$ cat src/rtl/hilo_pkg.sv
// Shared constants, state encoding and helpers for the sequential HI/LO multiply/divide unit.
package hilo_pkg;

  localparam int unsigned ITER = 32;

  localparam logic [5:0] FN_MTHI  = 6'h11;
  localparam logic [5:0] FN_MTLO  = 6'h13;
  localparam logic [5:0] FN_MULT  = 6'h18;
  localparam logic [5:0] FN_MULTU = 6'h19;
  localparam logic [5:0] FN_DIV   = 6'h1a;
  localparam logic [5:0] FN_DIVU  = 6'h1b;

  typedef enum logic [1:0] {IDLE, RUN, FIX} state_e;

  function automatic logic [31:0] abs32(input logic [31:0] x);
    return x[31] ? (~x + 32'd1) : x;
  endfunction

  function automatic logic is_muldiv(input logic [5:0] fn);
    return (fn == FN_MULT) || (fn == FN_MULTU) || (fn == FN_DIV) || (fn == FN_DIVU);
  endfunction

endpackage

$ cat src/rtl/muldiv_iter.sv
// Combinational single step: shift-add multiply or restoring-divide subtract-shift.
module muldiv_iter (
  input  logic        op_div_i,
  input  logic [63:0] acc_i,
  input  logic [31:0] operand_i,
  output logic [63:0] acc_o
);

  logic [32:0] sum;
  logic [32:0] trial;

  always_comb begin
    // Multiply: acc = {partial product, remaining multiplier bits}, LSB consumed each step.
    sum   = {1'b0, acc_i[63:32]} + {1'b0, (acc_i[0] ? operand_i : 32'd0)};
    // Divide: acc = {remainder, quotient}; the shifted remainder needs 33 bits.
    trial = acc_i[63:31] - {1'b0, operand_i};
    if (op_div_i) begin
      if (!trial[32]) begin
        acc_o = {trial[31:0], acc_i[30:0], 1'b1};
      end else begin
        acc_o = {acc_i[62:0], 1'b0};
      end
    end else begin
      acc_o = {sum, acc_i[31:1]};
    end
  end

endmodule

$ cat src/rtl/hilo_muldiv_unit.sv
// HI/LO register file with a 32-iteration sequential multiplier/divider and busy/done handshake.
module hilo_muldiv_unit #(
  parameter int unsigned ITER = hilo_pkg::ITER
) (
  input  logic        clk,
  input  logic        reset,
  input  logic        start,
  input  logic [5:0]  functcode,
  input  logic [31:0] rs_content,
  input  logic [31:0] rt_content,
  output logic        busy,
  output logic        done,
  output logic [31:0] hi,
  output logic [31:0] lo
);
  import hilo_pkg::*;

  localparam int unsigned CntW = $clog2(ITER + 1);

  state_e          state_q;
  logic [CntW-1:0] cnt_q;
  logic            is_div_q;
  logic            neg_quot_q;
  logic            neg_rem_q;
  logic            div0_q;
  logic [31:0]     rs_q;
  logic [31:0]     opnd_q;
  logic [63:0]     acc_q;
  logic [31:0]     hi_q;
  logic [31:0]     lo_q;
  logic            busy_q;
  logic            done_q;

  logic            signed_op;
  logic [31:0]     rs_mag;
  logic [31:0]     rt_mag;
  logic [63:0]     acc_step;
  logic [63:0]     prod_fix;
  logic [31:0]     quot_fix;
  logic [31:0]     rem_fix;

  always_comb begin
    signed_op = (functcode == FN_MULT) || (functcode == FN_DIV);
    rs_mag    = signed_op ? abs32(rs_content) : rs_content;
    rt_mag    = signed_op ? abs32(rt_content) : rt_content;
    // neg_* are only ever set for signed ops, so they alone decide the sign fix-up.
    prod_fix  = neg_quot_q ? (~acc_q + 64'd1) : acc_q;
    quot_fix  = neg_quot_q ? (~acc_q[31:0] + 32'd1) : acc_q[31:0];
    rem_fix   = neg_rem_q ? (~acc_q[63:32] + 32'd1) : acc_q[63:32];
  end

  muldiv_iter u_iter (
    .op_div_i  (is_div_q),
    .acc_i     (acc_q),
    .operand_i (opnd_q),
    .acc_o     (acc_step)
  );

  always_ff @(posedge clk) begin
    if (reset) begin
      state_q    <= IDLE;
      cnt_q      <= '0;
      is_div_q   <= 1'b0;
      neg_quot_q <= 1'b0;
      neg_rem_q  <= 1'b0;
      div0_q     <= 1'b0;
      rs_q       <= '0;
      opnd_q     <= '0;
      acc_q      <= '0;
      hi_q       <= '0;
      lo_q       <= '0;
      busy_q     <= 1'b0;
      done_q     <= 1'b0;
    end else begin
      done_q <= 1'b0;
      case (state_q)
        IDLE: begin
          if (start) begin
            if (is_muldiv(functcode)) begin
              state_q    <= RUN;
              busy_q     <= 1'b1;
              cnt_q      <= '0;
              is_div_q   <= functcode[1];
              neg_quot_q <= signed_op & (rs_content[31] ^ rt_content[31]);
              neg_rem_q  <= signed_op & rs_content[31];
              div0_q     <= (rt_content == 32'd0);
              rs_q       <= rs_content;
              opnd_q     <= rt_mag;
              acc_q      <= {32'd0, rs_mag};
            end else if (functcode == FN_MTHI) begin
              hi_q <= rs_content;
            end else if (functcode == FN_MTLO) begin
              lo_q <= rs_content;
            end
          end
        end
        RUN: begin
          acc_q <= acc_step;
          cnt_q <= cnt_q + 1'b1;
          if (cnt_q == CntW'(ITER - 1)) begin
            state_q <= FIX;
          end
        end
        FIX: begin
          state_q <= IDLE;
          busy_q  <= 1'b0;
          done_q  <= 1'b1;
          cnt_q   <= '0;
          if (!is_div_q) begin
            hi_q <= prod_fix[63:32];
            lo_q <= prod_fix[31:0];
          end else if (div0_q) begin
            hi_q <= rs_q;
            lo_q <= 32'hFFFF_FFFF;
          end else begin
            hi_q <= rem_fix;
            lo_q <= quot_fix;
          end
        end
        default: state_q <= IDLE;
      endcase
    end
  end

  assign busy = busy_q;
  assign done = done_q;
  assign hi   = hi_q;
  assign lo   = lo_q;

endmodule

$ cat config.mk
export PLATFORM = ihp-sg13g2
export DESIGN_NAME = hilo_muldiv_unit
export DESIGN_NICKNAME = d
export VERILOG_FILES = /design/src/rtl/hilo_pkg.sv /design/src/rtl/muldiv_iter.sv /design/src/rtl/hilo_muldiv_unit.sv
export SDC_FILE = /design/constraint.sdc
export NUM_CORES = 1
export LEC_CHECK = 0
export BUFFER_PORTS_ARGS = -buffer_cell sg13g2_buf_1
export CORE_MARGIN = 20
export CORE_UTILIZATION = 61
export DETAILED_ROUTE_END_ITERATION = 7
export HOLD_SLACK_MARGIN = 0.1
export PLACE_DENSITY = 0.81
export SETUP_SLACK_MARGIN = 0.15
export SLEW_MARGIN = 20
export SYNTH_ARGS = -nofsm -noshare
export SYNTH_HDL_FRONTEND = slang
export SYNTH_HIERARCHICAL = 1
export SYNTH_SLANG_ARGS = --single-unit
$ cat constraint.sdc
create_clock -name clk -period 2.7 [get_ports clk]
set_input_delay 0.27 -clock clk [delete_from_list [all_inputs] [get_ports clk]]
set_output_delay 0.27 -clock clk [all_outputs]
set_load 0.03 [all_outputs]
# Yosys cells after proc, flatten, opt, wreduce, memory -nomap -nowiden
# Cells that the tools add are included.
[totals] ram_bits=0 romBits=0 ff_bits=206 latch_bits=0 wordCells=98 in_bits=73 mem_count=0 out_inout_bits=66
[classes] order_cmp=0 mux=37 addsub=8 div_mod_pow=0 bitwise=8 n_eq_ne=16 n_mul=0 reduce_logical=16 n_shift=0
[op_table] cell="$mux W32" n=18
[op_table] cell="$mux W64" n=5
[op_table] cell="$add A32 B1 Y32 const B" n=4
[op_table] cell="$not A32 Y32" n=4
[op_table] cell="$pmux W32 S2" n=2
[op_table] cell="$pmux W64 S2" n=1
[op_table] cell="$add A64 B1 Y64 const B" n=1
[op_table] cell="$not A64 Y64" n=1
[op_table] cell="$eq A6 B5 Y1 const B" n=7
[op_table] cell="$add A32 B32 Y33" n=1
[op_table] cell="$sub A33 B32 Y33" n=1
[op_table] cell="$logic_not A32 Y1" n=1
[op_table] cell="$pmux W6 S3" n=1
[op_table] cell="$reduce_and A3 Y1" n=5
[op_table] cell="$ne A2 B2 Y1 const B" n=7
[op_table] cell="$mux W6" n=2
[op_table] cell="$add A6 B1 Y6 const B" n=1
[op_table] cell="$mux W2" n=3
[op_table] cell="$reduce_and A5 Y1" n=1
[op_table] cell="$logic_or A1 B1 Y1" n=4
[op_table] cell="$pmux W2 S2" n=1
[op_table] cell="$reduce_and A4 Y1" n=1
[op_table] cell="$reduce_bool A2 Y1" n=2
[op_table] cell="$mux W1" n=3
[op_table] cell="other kinds (7)" n=8

# Longest topological paths before layout
[logic_depth] word_depth=7 ltp_mapped=21 ltp_nobuf=16

# Modules after synthesis
# The synthesis kept the hierarchy.
[modules_own_cells] module="hilo_muldiv_unit" n_inst=1 area_per_inst_um2=23856.8 cells_per_inst=1706 seq_area_each_um2=10091.7
[modules_own_cells] module="muldiv_iter" n_inst=1 area_per_inst_um2=8469.1 cells_per_inst=856 seq_area_each_um2=0.0

# Worst setup path before layout
# No wires, ideal clock.
[synth_path] path_kind="flip-flop to flip-flop" from="register acc_q[37]" to="register acc_q[63]" arrival_time_ps=2313 path_stages_with_launch=18 path_slack_ps=269 period_less_slack_ps=2431 path_buffers=1 setup_time_ps=119 required_time_ps=2581 cell_sequence="dfrbpq_1 buf_1 and3_1 nor4_1 and2_1 a221oi_1 o21ai_1 a21o_2 a221oi_1 nor4_1 nor4_2 a21oi_1 nor3_2 nand3b_1 nand4_1 mux2_1 a22oi_1 inv_1"
[synth_between] elab_chain_cells=4 elab_cells_between_ends=5 classes_between="add/sub: 2; mux: 3"
[synth_lines] element="start: declaration" line_no="hilo_muldiv_unit.sv:28" rtl="logic [63:0] acc_q;"
[synth_lines] element="start signal: assignment" line_no="hilo_muldiv_unit.sv:89" rtl="acc_q <= {32'd0, rs_mag};"
[synth_lines] element="start signal: assignment" line_no="hilo_muldiv_unit.sv:98" rtl="acc_q <= acc_step;"
[synth_lines] element="$sub A33 B32 Y33" line_no="muldiv_iter.sv:16" rtl="trial = acc_i[63:31] - {1'b0, operand_i};"
[synth_lines] element="$mux W64" line_no="muldiv_iter.sv:18" rtl="if (!trial[32]) begin"
[synth_lines] element="$mux W64 *" line_no="muldiv_iter.sv:17" rtl="if (op_div_i) begin"
[synth_lines] element="via acc_step[63]" line_no="hilo_muldiv_unit.sv:37" rtl="logic [63:0] acc_step;"
[synth_lines] element="$pmux W64 S2 *" line_no="hilo_muldiv_unit.sv:76" rtl="case (state_q)"
# The timed path passes the listed nets; every way through them passes the cells marked *.
# A chain may end at the register's enable or synchronous reset.

# Worst setup path after layout
[layout_path] from="register acc_q[32]" to="register acc_q[34]"
# The elaborated chain is that of the path after synthesis.

==> run_results.csv <==
group,metric,value,unit
run_status,status,"finished with violations",
run_status,violations,"negative setup slack",
setup_path,worstSetupPathType,"reg -> reg",
global_route,track_usage,15.2,%
setup_path,rrSetupSlack,-0.35,ns
final_layout,n_fill_cell,2605,
setup_path,critPathMaxStageDelay,0.21,ns
synthesis,yosysSeqAreaShare,31.2,%
global_route,antenna_found_initial,0,
power_and_ir_drop,power_density,206,nW/um^2
route,drt_first_iter_violations,1885,
cts,insertion_delay,0.32,ns
synthesis,syn_area,32300,um^2
power_and_ir_drop,p_comb_share,11.4,%
die,dieHeight,270,um
setup_path,critPathMaxFanout,6,
global_route,grt_pass1_vias,19100,
power_and_ir_drop,p_int,6.15,mW
route,vias,20600,
synthesis,synth-main-ff-cell,"dfrbpq_1",
setup_path,endpoint_kind,"flip-flop",
final_layout,area_growth,14.8,%
cts,cts_buffer_depth,3,
placement,place_inst,2929,
timing,drv_fanout,0,
final_layout,num-nets-final,3088,
setup_path,crit_path_frequent_cell,"buf_1",
timing,finClkSkew,0.0111,ns
power_and_ir_drop,pwr-share-clk,33.7,%
route,ant_nets,0,
die,coreArea,52100,um^2
final_layout,final_cell_mix,"buf_1 (446), a21oi_1 (287), nand2_1 (270)",
power_and_ir_drop,p_total,7.65,mW
synthesis,ys_seq_elements,206,
timing,rsz0062_at_grt,"yes",
cts,clock-sinks,206,
setup_path,critPathLaunchType,"flip-flop",
global_route,grt_start_max_net_pins,9,
job,drv_cap,0,
timing,worst_slew_pin_slew,0.562,ns
final_layout,fin_util,71.2,%
die,start_util,62.0,%
route,metal4_length,9650,um
setup_path,crit_arrival,3.23,ns
placement,dpl.hpwl,69800,um
power_and_ir_drop,swShare,19.5,%
setup_path,slowest_stage,"dfrbpq_2",
placement,port_buffers,138,
final_layout,drive_above_1_share,4.11,%
timing,fmax,0.328,GHz
timing,period_share,113,%
timing,max_slew_margin,77.6,%
setup_path,required,2.89,ns
placement,place_area,34900,um^2
cts,cts_hold_buffers,0,
synthesis,yosysWarnings,4,
placement,place.gp.congestion,0.602,
global_route,grt_pass1_wl,132000,um
power_and_ir_drop,peakVddDrop,6.89,mV
final_layout,final_cells,3016,
route,wl_metal2,38900,um
min_path,hold_start,"rs_content[11]",
timing,setup_violations,1,
synthesis,synth_cell_types,35,
global_route,grt_overflow,0,
synthesis,syn_area_per_cell,12.6,um^2
final_layout,antenna_cells,0,
final_layout,mostFrequentLayoutCell,"buf_1",
timing,hold_slack,0.169,ns
route,firstDrtPassIters,5,
synthesis,postSynthCellCount,2562,
final_layout,postLayoutCellArea,37100,um^2
power_and_ir_drop,switchingPower,1.49,mW
setup_path,r2r_cells,32,
route,wl,89100,um
die,chipWidth,270,um
power_and_ir_drop,p_seq_share,54.9,%
power_and_ir_drop,leakage,1120,nW
timing,hold_viol,0,
cts,cts_tree,"built",
route,wire_per_inst,29.6,um
die,n_tap_cell,0,
min_path,min-delay-path-class,"in -> reg",
min_path,min_to,"rs_q[11]",
die,io_pins,139,
die,rows,60,
die,dieArea,73000,um^2
route,wl_metal3,39900,um
setup_path,r2r_end,"acc_q[34]",
cts,root_buffer,"buf_8",
timing,fin_crit,3.05,ns
route,drc,0,
timing,slew_violations,0,
min_path,min_delay_path_depth,3,
route,viasPerCell,6.83,
cts,h-tree-depth,2,
setup_path,regToRegStartpoint,"acc_q[32]",
cts,clkTransAtPathRegs,0.03,ns
cts,cts_made_buffers,31,
timing,setup_ws,-0.348,ns
==> state kept, by name, indices dropped and copies added, names as in the netlist, 2 cells and up <==
signal	flops
state_q	2
acc_q	64
cnt_q	6
opnd_q	32
rs_q	32
hi	32
lo	32
==> power groups by stage <==
| stage | logic (mW) | registers, mW | clock network, mW |
|---|---|---|---|
| 2_1_floorplan | 0.489 | 4.22 | 0 |
| 4_1_cts | 0.703 | 4.20 | 2.57 |
| 6_report | 0.875 | 4.20 | 2.57 |
| 3_5_place_dp | 0.686 | 4.23 | 0 |
| 3_3_place_gp | 0.670 | 4.23 | 0 |
| 5_1_grt | 0.935 | 4.20 | 2.68 |
==> Yosys cell counts, drive strengths merged, types with 12 or more instances <==
master,instances,area [um^2]
and2,33,299
a221oi,54,784
nor2b,37,336
buf,258,1980
dfrbpq,206,10100
or4,16,232
nor4,41,533
xor2,73,1060
xnor2,143,2080
nand4,29,316
a21o,36,459
a22oi,82,890
o21ai,241,2190
or3,12,152
nand3,53,481
inv,115,626
nand3b,17,216
nand2,298,2160
nand2b,55,499
or2,39,354
nor3,108,1020
and3,17,216
nor2,262,1910
mux2,40,726
a21oi,292,2660
==> metal layers <==
metal | share of wire [%] | track usage [%] | vias to the layer above
Metal1 | - | - | 9622
Metal4 | 11 | 1.44 | 80
Metal2 | 44 | 35.7 | 9344
Metal3 | 45 | 24.9 | 1539
Metal5 | 0.77 | 0.203 | -
==> critical path, delay by kind of cell (launching register included) <==
family / cells / cell delay [ns]
buffers and inverters: 25 / 2.00
AOI/OAI and AO/OA: 3 / 0.29
xor gates and xnor gates: 2 / 0.26
DFF: 1 / 0.21
and+or+nand+nor: 2 / 0.16
==> cells by family after synthesis <==
family | share of synthesized area (%)
AO/OA/AOI/OAI | 21.6
XOR/XNOR | 9.70
buffers and inverters | 8.07
flip-flops | 31.2
multiplexers | 2.25
other | 0.0225
AND/OR/NAND/NOR | 27.2
==> stage by stage <==
stage | setup TNS (ns) | setup slack (ns)
3_5_place_dp | -1.66 | -0.163
6_report | -0.348 | -0.348
3_3_place_gp | 0 | 0.0971
4_1_cts | 0 | 0.150
5_1_grt | -2.99 | -0.459
2_1_floorplan | 0 | 0.269
==> final cells by class <==
class | instances | area, um^2 | share of cell area [%]
multi-input cells | 1982 | 19800 | 53.3
flip-flops and latches | 206 | 10100 | 27.2
clock buffers | 33 | 1390 | 3.74
clock inverters | 1 | 7.26 | 0.0195
inverters | 115 | 628 | 1.69
repair buffers | 473 | 3710 | 9.99
tie cells | 206 | 1500 | 4.03
==> how the worst max path moves through the flow <==
stage                    from         to  slack [ns]  cells after the start
finish              acc_q[32]  acc_q[34]       -0.35                     32
detailed placement  opnd_q[0]  acc_q[53]       -0.16                     18
CTS                  acc_q[0]  acc_q[63]        0.15                     17
global route        acc_q[32]  acc_q[34]       -0.46                     32
global placement    opnd_q[0]  acc_q[63]         0.1                     16
floorplan           acc_q[37]  acc_q[63]        0.27                     17
==> what timing repair did <==
| action | in CTS | in global routing |
|---|---|---|
| gates cloned | 0 | 0 |
| setup buffers | 13 | 40 |
| pin swaps | 14 | 23 |
| resized for setup | 16 | 53 |
| endpoints found under the setup margin | 33 | 33 |
No activity file was read; power rests on OpenSTA's default activity.
